--- src/rtl/ps2_pkg.sv ---
// Shared PS/2 constants: frame length, counter width and counter end-mode encodings.
package ps2_pkg;

    // Bit slots in a PS/2 frame: start, 8 data, parity, stop.
    localparam int PS2_FRAME_BITS = 11;

    // Counter width that covers a full frame.
    localparam int PS2_CNT_W = 4;

    // End-of-range behaviour encodings for the SATURATE parameter.
    localparam int CNT_WRAP = 0;
    localparam int CNT_SAT  = 1;

endpackage : ps2_pkg

--- src/rtl/mod_counter.sv ---
// Parametrised synchronous modulo counter with enable, parallel load,
// up/down direction, wrap/saturate mode, terminal-count and wrap flags.
// q always stays inside 0..MODULUS-1.
module mod_counter
    import ps2_pkg::*;
#(
    parameter int WIDTH    = PS2_CNT_W,
    parameter int MODULUS  = PS2_FRAME_BITS,
    parameter int SATURATE = CNT_WRAP
) (
    input  logic             clk,
    input  logic             clear,
    input  logic             en,
    input  logic             load,
    input  logic [WIDTH-1:0] load_val,
    input  logic             up,
    output logic [WIDTH-1:0] q,
    output logic             tc,
    output logic             wrap
);

    // Reject illegal parameter combinations at elaboration.
    if ((WIDTH < 2) || (WIDTH > 16)) begin : g_bad_width
        $error("mod_counter: WIDTH must be in 2..16");
    end
    if (MODULUS < 2) begin : g_bad_mod_low
        $error("mod_counter: MODULUS must be at least 2");
    end
    if (64'(MODULUS) > (64'd1 << WIDTH)) begin : g_bad_mod_high
        $error("mod_counter: MODULUS must not exceed 2**WIDTH");
    end

    // Last legal count value and small constants, all WIDTH bits wide.
    localparam logic [WIDTH-1:0] MAX_VAL  = WIDTH'(MODULUS - 1);
    localparam logic [WIDTH-1:0] ZERO_VAL = {WIDTH{1'b0}};
    localparam logic [WIDTH-1:0] ONE_VAL  = {{(WIDTH-1){1'b0}}, 1'b1};
    localparam bit               SAT_MODE = (SATURATE == CNT_SAT);

    logic [WIDTH-1:0] q_q;
    logic [WIDTH-1:0] q_d;
    logic             wrap_q;
    logic             wrap_d;

    // Next-state: load (clamped) beats count; counting compares before
    // stepping so q never passes through a value >= MODULUS.
    always_comb begin
        q_d    = q_q;
        wrap_d = 1'b0;
        if (load) begin
            q_d    = (load_val > MAX_VAL) ? MAX_VAL : load_val;
            wrap_d = 1'b0;
        end else if (en) begin
            if (up) begin
                if (q_q < MAX_VAL) begin
                    q_d    = q_q + ONE_VAL;
                    wrap_d = 1'b0;
                end else begin
                    q_d    = SAT_MODE ? q_q : ZERO_VAL;
                    wrap_d = 1'b1;
                end
            end else begin
                if (q_q > ZERO_VAL) begin
                    q_d    = q_q - ONE_VAL;
                    wrap_d = 1'b0;
                end else begin
                    q_d    = SAT_MODE ? q_q : MAX_VAL;
                    wrap_d = 1'b1;
                end
            end
        end else begin
            q_d    = q_q;
            wrap_d = 1'b0;
        end
    end

    // Count and wrap registers; clear wins over every other input.
    always_ff @(posedge clk) begin
        if (clear) begin
            q_q    <= ZERO_VAL;
            wrap_q <= 1'b0;
        end else begin
            q_q    <= q_d;
            wrap_q <= wrap_d;
        end
    end

    assign q    = q_q;
    assign wrap = wrap_q;
    assign tc   = (up & (q_q == MAX_VAL)) | (~up & (q_q == ZERO_VAL));

endmodule : mod_counter

--- config.mk ---
export PLATFORM = asap7
export DESIGN_NAME = mod_counter
export DESIGN_NICKNAME = d
export VERILOG_FILES = /design/src/rtl/ps2_pkg.sv /design/src/rtl/mod_counter.sv
export SDC_FILE = /design/constraint.sdc
export NUM_CORES = 1
export LEC_CHECK = 0
export ABC_AREA = 0
export BUFFER_PORTS_ARGS = -buffer_cell BUFx2_ASAP7_75t_R
export CAP_MARGIN = 15
export CORE_MARGIN = 3
export CORE_UTILIZATION = 50
export CORNER = WC
export CTS_CLUSTER_DIAMETER = 20
export DETAILED_ROUTE_END_ITERATION = 8
export GPL_ROUTABILITY_DRIVEN = 0
export MAX_ROUTING_LAYER = M5
export PLACE_DENSITY = 0.85
export SLEW_MARGIN = 20
export SYNTH_ARGS = -nofsm -noshare
export SYNTH_HDL_FRONTEND = slang
export SYNTH_SLANG_ARGS = --single-unit
export TNS_END_PERCENT = 20
--- constraint.sdc ---
# times in ps, capacitances in fF
create_clock -name clk -period 290 [get_ports clk]
set_input_delay 14.5 -clock clk [delete_from_list [all_inputs] [get_ports clk]]
set_output_delay 14.5 -clock clk [all_outputs]
set_load 5 [all_outputs]
# [Yosys cells after proc, flatten, opt, wreduce, memory -nomap -nowiden]
# Index checks and enable logic that the tools add are counted.
[totals] reg_bits=5 latchBits=0 mem_bits_rw=0 rom_bits=0 input_bits=9 wordCells=25 mem_count=0
[classes] add_sub_neg=2 multipliers=0 div_mod_pow=0 order_cmp=3 n_eq_ne=1 n_shift=0 muxes=9 n_bitwise=5 n_reduce_logical=3
[op_table] operator="$mux W4" n=6
[op_table] operator="$add A4 B1 Y4 const B" n=1
[op_table] operator="$eq A4 B4 Y1 const B" n=1
[op_table] operator="$gt A4 B1 Y1 const B" n=1
[op_table] operator="$gt A4 B4 Y1 const B" n=1
[op_table] operator="$logic_not A4 Y1" n=1
[op_table] operator="$lt A4 B4 Y1 const B" n=1
[op_table] operator="$sub A4 B1 Y4 const B" n=1
[op_table] operator="$mux W1" n=3
[op_table] operator="$reduce_or A3 Y1" n=1
[op_table] operator="$and A1 B1 Y1" n=2
[op_table] operator="$not A1 Y1" n=2
[op_table] operator="$reduce_bool A2 Y1" n=1
[op_table] operator="$or A1 B1 Y1" n=1

# [Logic depth before layout (Yosys ltp)]
# Gate-level depths: netlist (run 1).
[logic_depth] depth_word=5 depth_mapped=6 mapped_depth_nobuf=4

# [Worst setup path after synthesis (run 1)]
# Ideal clock, no wire load.
[synth_path] path_type="register to register" from="register q_q[1] (netlist: q[1])" to="register q_q[3] (netlist: q[3])" setup_time_ps=28.8 t_arrival_ps=266.0 t_required_ps=261.2 path_slack_ps=-4.8 stages_incl_launch_ff=6 n_path_buf=1 synth_period_minus_slack_ps=294.8 cell_sequence="DFFHQNx1 -> BUFx6f -> INVx2 -> AND4x1 -> OA21x2 -> OA31x2"
[synth_between] elab_chain_cells=5 word_cells_on_any_way=9 cone_classes="2 x add/sub; 2 x order compare; 5 x mux"
[synth_rtl] item="start, declared" line="mod_counter.sv:39" rtl="logic [WIDTH-1:0] q_q;"
[synth_rtl] item="start signal, assigned" line="mod_counter.sv:82" rtl="q_q <= q_d;"
[synth_rtl] item="$sub A4 B1 Y4 (tied with other cells)" line="mod_counter.sv:63" rtl="q_d = q_q - ONE_VAL;"
[synth_rtl] item="$mux W4 (on tied branches)" line="mod_counter.sv:62, mod_counter.sv:54"
[synth_rtl] item="$mux W4 *" line="mod_counter.sv:53" rtl="if (up) begin"
[synth_rtl] item="$mux W4 *" line="mod_counter.sv:52" rtl="end else if (en) begin"
[synth_rtl] item="$mux W4 *" line="mod_counter.sv:49" rtl="if (load) begin"
# Mark *: on every way between the ends. The rest lies on a longest branch, timed or not. The select of a mux whose other input is x is not followed.
# A chain may end at the register's enable or synchronous reset.

# [Final worst setup path (run 1)]
[layout_path] from="register q_q[3] (netlist: q[3])" to="output tc"
[layout_between] elab_chain_cells=3 word_cells_on_any_way=5 cone_classes="1 x eq/ne; 3 x bitwise; 1 x reduce/logical"
[layout_rtl] item="$eq A4 B4 Y1 or $logic_not A4 Y1 (tied branches)" line="mod_counter.sv:89" rtl="assign tc = (up & (q_q == MAX_VAL)) | (~up & (q_q == ZERO_VAL));"
[layout_rtl] item="$and A1 B1 Y1" line="mod_counter.sv:89"
[layout_rtl] item="$or A1 B1 Y1 *" line="mod_counter.sv:89"
[layout_rtl] item="end, declared" line="mod_counter.sv:18" rtl="output logic tc,"
# Mark *: on every way between the ends. The rest lies on a longest branch, timed or not.

==> metrics.csv, run 1 <==
metric,value,unit
"Arr. time, crit path",293,ps
Slew Limit Fails,0,
largest net degree at the start of global routing,16,
fin util,70.5,%
share of cells above drive strength 1,53.3,%
Worst-Skew Late Latency,53,ps
DRT antenna net count,0,
worst vdd ir,2.21,mV
outcome,"complete, but fails checks",
Total Power,0.0679,mW
Via density,5.82,
CTS Sinks,5,
Synth Warn #,1,
Syn Nets,79,
num rows,14,
Setup Viol. Count Final,5,
min Tclk post-route,308,ps
die area,103,um2
core area,15.5,um2
Fin Setup TNS,-41.7,ps
first-pass GRT wire length,310,um
critical path launch point type,register,
WL/cell,1.66,um
final worst path period share,106,%
# IOs,15,
CTS tree,built,
Layout Skew,3.63,ps
# DRC,0,
largest cells by area after synthesis,"DFFHQNx1, BUFx6f, NAND2x1",
setup ws final,-17.7,ps
clk slew on worst S/H paths,20,ps
multi-input logic area,5.57,um2
most instantiated cells after synthesis,"NAND2x1, BUFx6f, DFFHQNx1",
violated checks,setup timing,
Least-Margin Pin Slew,112,ps
#FFs+latches synth,5,
mapped cell area,8.69,um2
"count leader, synth",NAND2x1,
DRT Pass-1 Iters,2,
Peak Freq,3.25,GHz
Lkg Pwr,128,nW
Antenna Cells,0,
die width,10.2,um
Root Buffer,BUFx2,
"Avg Cell Area, Syn",0.124,um2
Crit. End Element,primary output,
Die Ht,10.2,um
Detailed Place HPWL,151,um
number of nets in the layout,100,
PortBufs,14,
unrepaired setup endpoints after global routing,yes,
total track usage,3.13,%
vias in the first global route,640,
Cell Pwr Density,6210,mW/mm2
synthesized instance count,70,
Max-Cap Viols,0,
ys async rst share,0,%
register area,1.46,um2
TritonCTS buffer count,3,
post-synthesis cell type count,30,
sequential share of the synthesized area,16.8,%
max_slew headroom,65.0,%
Fin. Hold Viols,0,
initial core utilization,56.0,%
H-tree depth,1,
"Design Area, Final",10.9,um2
area post-placement,9.90,um2
Synth top area share,16.8,%
drt total wl,196,um
CP Max Fanout,3,
"Req. time, crit path",276,ps
predominant post-synthesis flop cell,DFFHQNx1,
Area growth syn-to-layout,25.8,%
total gr overflow,0,
Min-Delay Path Class,in -> reg,
First DRT Iteration DRCs,37,
vias post-DR,687,
Crit Path Class,reg -> out,
# fillers,78,
worst hold margin,5.94,ps
clock tree buffer depth,2,
"area leader, netlist",DFFHQNx1,
-- cell families (layout without fill, tap and decap cells) --
logic type	Yosys count	in the layout	share of synthesized area [%]
AOI/OAI and AO/OA	23	23	34.6
and+or+nand+nor	23	23	26.3
buffers and inverters	18	38	20.5
DFF	5	5	16.8
xor gates and xnor gates	1	1	1.85
-- worst paths after layout --
path,endpoint,slack (ps),depth (start not counted),start
min reg2reg,q[1],128,4,q[1]
max reg2reg,q[1],-10,6,q[3]
max,tc,-18,5,q[3]
min,q[1],6,3,clear
-- where the power goes --
part | total, mW | internal (mW) | switching (mW)
Sequential | 0.0182 | 0.0176 | 0.000545
Combinational | 0.0324 | 0.0148 | 0.0176
Clock | 0.0173 | 0.0107 | 0.00655
-- metrics by stage --
stage / setup slack (ps) / cells
CTS: -17.4 / 118
finish: -17.7 / 118
global route: -24.4 / 118
floorplan: 6.58 / 70
global placement: 14.3 / 107
detailed placement: 13.4 / 107
-- placed cells by master (no fill, tap or decap), types with 2 or more instances in the layout --
cell and n:
BUFx6f 5, DFFHQNx1 5, OAI22x1 2, NAND2x2 3
INVx3 2, INVx1 4, AOI21x1 3, OA211x2 2
OR3x1 3, BUFx2 22, OA21x2 3, NAND2x1 5
AND3x1 4, AOI211x1 2, BUFx3 2, AO21x1 4
AO221x1 2, OR2x2 2, NOR2x1 4
-- sequential cells by signal, indices dropped and copies added, names as in the netlist --
name / cells
q: 4
wrap: 1
-- layer usage --
metal	vias up	share of wire (%)	wire [um]	global-route usage (%)
M4	13	9.2	18	0.994
M5	0	11	22	1.96
M2	354	34	67	4.60
M6	0	0	0	-
M3	39	45	88	4.32
M7	-	0	0	-
M1	281	-	-	-
-- critical path, cell delays in order (launching register included) --
cell      delay, ps
DFFHQNx1         79
BUFx6f           38
NAND2x2          18
NOR2x1           16
OA211x2          56
BUFx6f           32
-- layout make-up --
class / instances / share of cell area (%)
multi-input combinational: 47 / 50.9
timing repair buffer: 25 / 20.3
sequential: 5 / 13.3
tap: 28 / 7.47
inverter: 9 / 5.33
clock buffer: 4 / 2.67
-- what timing repair did --
| action | in CTS | in global routing |
|---|---|---|
| setup buffers | 6 | 0 |
| cloned | 0 | 0 |
| hold buffers | 1 | 0 |
| pin swaps | 3 | 3 |
| hold endpoints to repair | 1 | 0 |
| endpoints found under the setup margin | 1 | 5 |
| resized for setup | 6 | 2 |
(Power assumes the default switching activity.)
==> run 2: changes to the inputs <==
- CTS_BUF_LIST: default -> BUFx16f_ASAP7_75t_R
- clock period: 290 -> 340 ps (I/O delays scaled with it)
==> run 2 against run 1 <==
Compared with the run above:
- the run now ends clean
- cell count grew 0.85%
- critical path depth shrank 1
- clock power grew to 3.4 times the previous value
- critical path type unchanged
- largest cell class unchanged
- largest power group is now the clock network
- highest routed layer unchanged
==> metrics.csv, run 2 (synthesis gave the netlist of run 1 again) <==
metric,value,unit,change
most frequent cells in the layout,"BUFx2, NAND2x1, INVx1",,
Slew Limit Fails,0,,unchanged
max_slew headroom,58.2,%,-6.8 points
combinational fraction of design power,23.9,%,-24 points
unrepaired setup endpoints after global routing,no,,
Lkg Pwr,134,nW,+5.1%
worst vdd ir,3.19,mV,+44%
first-pass GRT wire length,303,um,-2.3%
H-tree depth,1,,unchanged
Internal,0.0741,mW,+72%
min Tclk post-route,329,ps,
Total Power,0.0996,mW,+47%
Fin Setup TNS,0,ps,+41.7 ps
TritonCTS buffer count,3,,unchanged
Worst-Skew Late Latency,48,ps,-5 ps
Min-Delay Path Class,in -> reg,,
# DRC,0,,unchanged
Antenna Cells,0,,unchanged
"Req. time, crit path",323,ps,+47 ps
final worst path period share,96.8,%,
total gr overflow,0,,unchanged
CTS Sinks,5,,unchanged
fin util,72.8,%,+2.3 points
CP Max Fanout,4,,+1
Max-Cap Viols,0,,unchanged
Area growth syn-to-layout,30.0,%,
total track usage,3.15,%,+0.017 points
DRT antenna net count,0,,unchanged
CTS tree,built,,
Setup Viol. Count Final,0,,-5
Crit Path Class,reg -> out,,
share of cells above drive strength 1,54.9,%,+1.6 points
Net Switching,0.0254,mW,+3.0%
Crit. End Element,primary output,,
vias post-DR,697,,+1.5%
Least-Margin Pin Slew,134,ps,+21.7 ps
largest net degree at the start of global routing,16,,unchanged
max reg flops,4,,unchanged
register-to-register setup slack,22,ps,+32 ps
Peak Freq,3.04,GHz,
PortBufs,14,,unchanged
First DRT Iteration DRCs,28,,-24%
num rows,14,,unchanged
Layout Skew,1.03,ps,-2.60 ps
critical path launch point type,register,,
DRT Pass-1 Iters,4,,+2
die area,103,um2,unchanged
Detailed Place HPWL,156,um,+3.0%
number of nets in the layout,101,,+1.0%
clock tree buffer depth,2,,unchanged
outcome,"complete, no violations",,
initial core utilization,56.0,%,unchanged
WL/cell,1.70,um,+2.2%
"Arr. time, crit path",312,ps,+19 ps
# IOs,15,,unchanged
core area,15.5,um2,unchanged
vias in the first global route,627,,-2.0%
die width,10.2,um,unchanged
Via density,5.86,,+0.60%
"commonest non-fill, non-tap cell in the layout",BUFx2,,
# fillers,78,,unchanged
Die Ht,10.2,um,unchanged
Cell Pwr Density,8820,mW/mm2,+42%
Flop pwr share,17.5,%,-9.3 points
clock network fraction of total power,58.6,%,+33 points
Root Buffer,BUFx16f,,
Net Sw Frac,25.5,%,-11 points
drt total wl,202,um,+3.1%
Fin. Hold Viols,0,,unchanged
clk slew on worst S/H paths,10,ps,-10 ps
## run 2: cell types whose count changed in the layout (fill, tap and decap cells not counted), moves of 3 or more
cell | previous run | this run
DFFHQNx1 | 5 | 2
BUFx2 | 22 | 25
BUFx16f | 0 | 3
DFFHQNx2 | 0 | 3
BUFx6f | 5 | 0
## run 2: area by class of cell
cell class	count	area, um2	share of cell area [%]
clock buffers	3	0.962	8.52
clock inverters	1	0.0437	0.387
inverters	9	0.554	4.90
multi-input cells	47	5.51	48.8
flip-flops and latches	5	1.50	13.3
well taps	28	0.816	7.23
repair buffers	26	1.91	16.9
## run 2: path summary, 6_finish.rpt
path / end / start / cells past startpoint
max: tc / q[3] / 4
min: q[1] / clear / 3
max reg2reg: q[3] / q[3] / 5
min reg2reg: q[1] / q[1] / 3
## run 2: power by group through the flow
stage / Combinational, mW / Clock [mW] / Sequential (mW)
6_report: 0.0238 / 0.0584 / 0.0174
4_1_cts: 0.0222 / 0.0585 / 0.0176
2_1_floorplan: 0.0216 / 0 / 0.0159
3_5_place_dp: 0.0205 / 0 / 0.0182
3_3_place_gp: 0.0204 / 0 / 0.0181
5_1_grt: 0.0248 / 0.0594 / 0.0176
## run 2: layer usage
| layer | wire (um) | GRT usage, % | vias up |
|---|---|---|---|
| M7 | 0 | - | - |
| M6 | 0 | - | 0 |
| M5 | 25 | 2.89 | 0 |
| M4 | 18 | 1.03 | 16 |
| M3 | 92 | 3.90 | 42 |
| M2 | 66 | 4.33 | 356 |
| M1 | - | - | 283 |
## run 2: per-stage QoR
| stage | setup slack, ps | hold WS [ps] | std cells | area, um2 |
|---|---|---|---|---|
| after detailed placement | 24.7 | 39.5 | 106 | 9.51 |
| after global placement | 26.3 | 38.7 | 106 | 9.51 |
| final | 11.0 | 11.7 | 119 | 11.3 |
| after CTS | 0.637 | 11.0 | 115 | 10.9 |
| after global routing | 3.02 | 13.5 | 119 | 11.3 |
| after floorplan | 45.2 | 8.32 | 70 | 8.69 |
## run 2: timing repair
item	CTS	global route
gates resized for setup	3	3
setup endpoints to repair	1	1
setup buffers	4	4
hold buffers	1	0
hold endpoints to repair	1	0
pin swaps	0	1
## run 2: worst max-delay path: stages (launching register included)
cell	delay, ps
DFFHQNx2	117
NAND2x2	37
NOR2x1	19
OA211x2	52
BUFx3	39
==> run 3: changes to the inputs <==
- clock period: 340 -> 350 ps (I/O delays scaled with it)
==> run 3 against run 2 <==
Compared with the run above:
- first-iteration DRC count is 68% higher
- total power is 4.8% lower
- clock power is 3.6% lower
==> metrics.csv, run 3 (synthesis gave the netlist of run 1 again) <==
metric,value,unit,change
critical path launch point type,register,,
Max-Cap Viols,0,,unchanged
TritonCTS buffer count,3,,unchanged
Worst path top cell family by delay,flip-flops,,
die area,103,um2,unchanged
H-tree depth,1,,unchanged
Total Power,0.0949,mW,-4.8%
# DRC,0,,unchanged
clock network fraction of total power,59.3,%,+0.7 points
Net Switching,0.0239,mW,-5.8%
M4 WL post-DR,18,um,unchanged
CP cell instances,"INVx3, AND3x1, OA211x2, BUFx2",,
Via density,5.74,,-1.9%
drt total wl,195,um,-3.5%
r2r worst-path depth,5,,unchanged
Slew Limit Fails,0,,unchanged
Critical-path top delay cell,DFFHQNx2,,
CTS tree,built,,
Detailed Place HPWL,156,um,unchanged
worst hold margin,14.2,ps,+2.50 ps
PortBufs,14,,unchanged
WL M2,68,um,+3.0%
DR WL M3,84,um,-8.7%
die width,10.2,um,unchanged
First DRT Iteration DRCs,47,,+68%
first-pass GRT wire length,304,um,+0.33%
outcome,"complete, no violations",,
core area,15.5,um2,unchanged
DRT antenna net count,0,,unchanged
CTS Sinks,5,,unchanged
Min-Delay Path Class,in -> reg,,
"Arr. time, crit path",320,ps,+8 ps
Die Ht,10.2,um,unchanged
# IOs,15,,unchanged
Flop pwr share,17.9,%,+0.4 points
vias in the first global route,605,,-3.5%
CP Max Fanout,6,,+2
CP peak stage delay,116,ps,about the same
most frequent cells in the layout,"BUFx2, NAND2x1, INVx1",,
clock tree buffer depth,2,,unchanged
"commonest non-fill, non-tap cell in the layout",BUFx2,,
largest net degree at the start of global routing,16,,unchanged
Worst-Skew Late Latency,47,ps,about the same
Antenna Cells,0,,unchanged
num rows,14,,unchanged
WL/cell,1.73,um,+1.7%
Fin. Hold Viols,0,,unchanged
min Tclk post-route,337,ps,
combinational fraction of design power,22.8,%,-1.1 points
DRT Pass-1 Iters,2,,-2
total track usage,3.14,%,-0.0075 points
Peak Freq,2.96,GHz,
worst path bufs/invs,2,,+1
worst vdd ir,3.03,mV,-4.8%
Setup Viol. Count Final,0,,unchanged
Crit. End Element,primary output,,
total gr overflow,0,,unchanged
Least-Margin Pin Slew,154,ps,+20.0 ps
Cell Pwr Density,8760,mW/mm2,-0.69%
max_slew headroom,52.0,%,-6.3 points
share of cells above drive strength 1,50.6,%,-4.4 points
Lkg Pwr,126,nW,-5.9%
unrepaired setup endpoints after global routing,no,,
WP depth,4,,unchanged
uppermost layer routed,M5,,
number of nets in the layout,95,,-5.9%
initial core utilization,56.0,%,unchanged
Fin Setup TNS,0,ps,unchanged
max reg flops,4,,unchanged
clk slew on worst S/H paths,10,ps,about the same
Crit Path Class,reg -> out,,
"Req. time, crit path",333,ps,+10 ps
Net Sw Frac,25.2,%,-0.26 points
Root Buffer,BUFx16f,,
Area growth syn-to-layout,24.7,%,
Layout Skew,1.02,ps,-0.0160 ps
vias post-DR,649,,-6.9%
Internal,0.0708,mW,-4.5%
final worst path period share,96.4,%,
Worst Hold Path Cells,3,,unchanged
==> run 3: cell count changes in the layout (fill, tap and decap cells not counted) <==
cell / before / now
DFFHQNx1: 2 / 3
BUFx3: 1 / 0
BUFx2: 25 / 20
DFFHQNx2: 3 / 2
==> run 3: worst paths after layout <==
kind	start	end	slack (ps)
setup reg to reg	q[1]	q[0]	29
setup / recovery	q[1]	tc	13
hold reg to reg	q[1]	q[1]	138
hold / removal	clear	q[1]	14
==> run 3: area by class of cell <==
type                            instances  area [um2]
Multi-Input combinational cell         47        5.51
Fill cell                              82        4.68
Sequential cell                         5        1.49
Timing Repair Buffer                   20        1.46
Clock buffer                            3       0.962
Tap cell                               28       0.816
Inverter                                9       0.554
Clock inverter                          1      0.0437
==> run 3: metal layers <==
layer	global-route usage, %	vias to the layer above
M1	-	271
M2	4.30	327
M3	4.08	37
M4	1.23	14
M5	2.45	0
M6	-	0
M7	-	-
==> run 3: power groups by stage <==
stage / logic, mW / registers (mW) / clock network (mW)
after floorplan: 0.0210 / 0.0155 / 0
after global placement: 0.0201 / 0.0172 / 0
after detailed placement: 0.0203 / 0.0172 / 0
after CTS: 0.0209 / 0.0169 / 0.0565
after global routing: 0.0227 / 0.0170 / 0.0578
final: 0.0216 / 0.0170 / 0.0563
==> run 3: timing repair <==
action | CTS | global route
setup buffers | 1 | 2
endpoints found under the setup margin | 1 | 1
hold buffers | 1 | 0
hold endpoints to repair | 1 | 0
resized for setup | 2 | 2
==> run 3: worst register-to-register path, stage delays in order (launching register included) <==
cell and delay (ps):
DFFHQNx2 116, BUFx2 51, NAND2x2 36, AO31x2 40, OAI22x1 16, AO32x1 54
==> run 3: per-stage QoR <==
stage / util (%) / cells / area [um2] / setup slack, ps
final: 69.8 / 113 / 10.8 / 12.7
after global routing: 69.8 / 113 / 10.8 / 5.67
after CTS: 68.4 / 111 / 10.6 / 1.15
after detailed placement: 60.8 / 105 / 9.43 / 31.9
after global placement: 60.8 / 105 / 9.43 / 36.7
after floorplan: - / 70 / 8.69 / 55.2
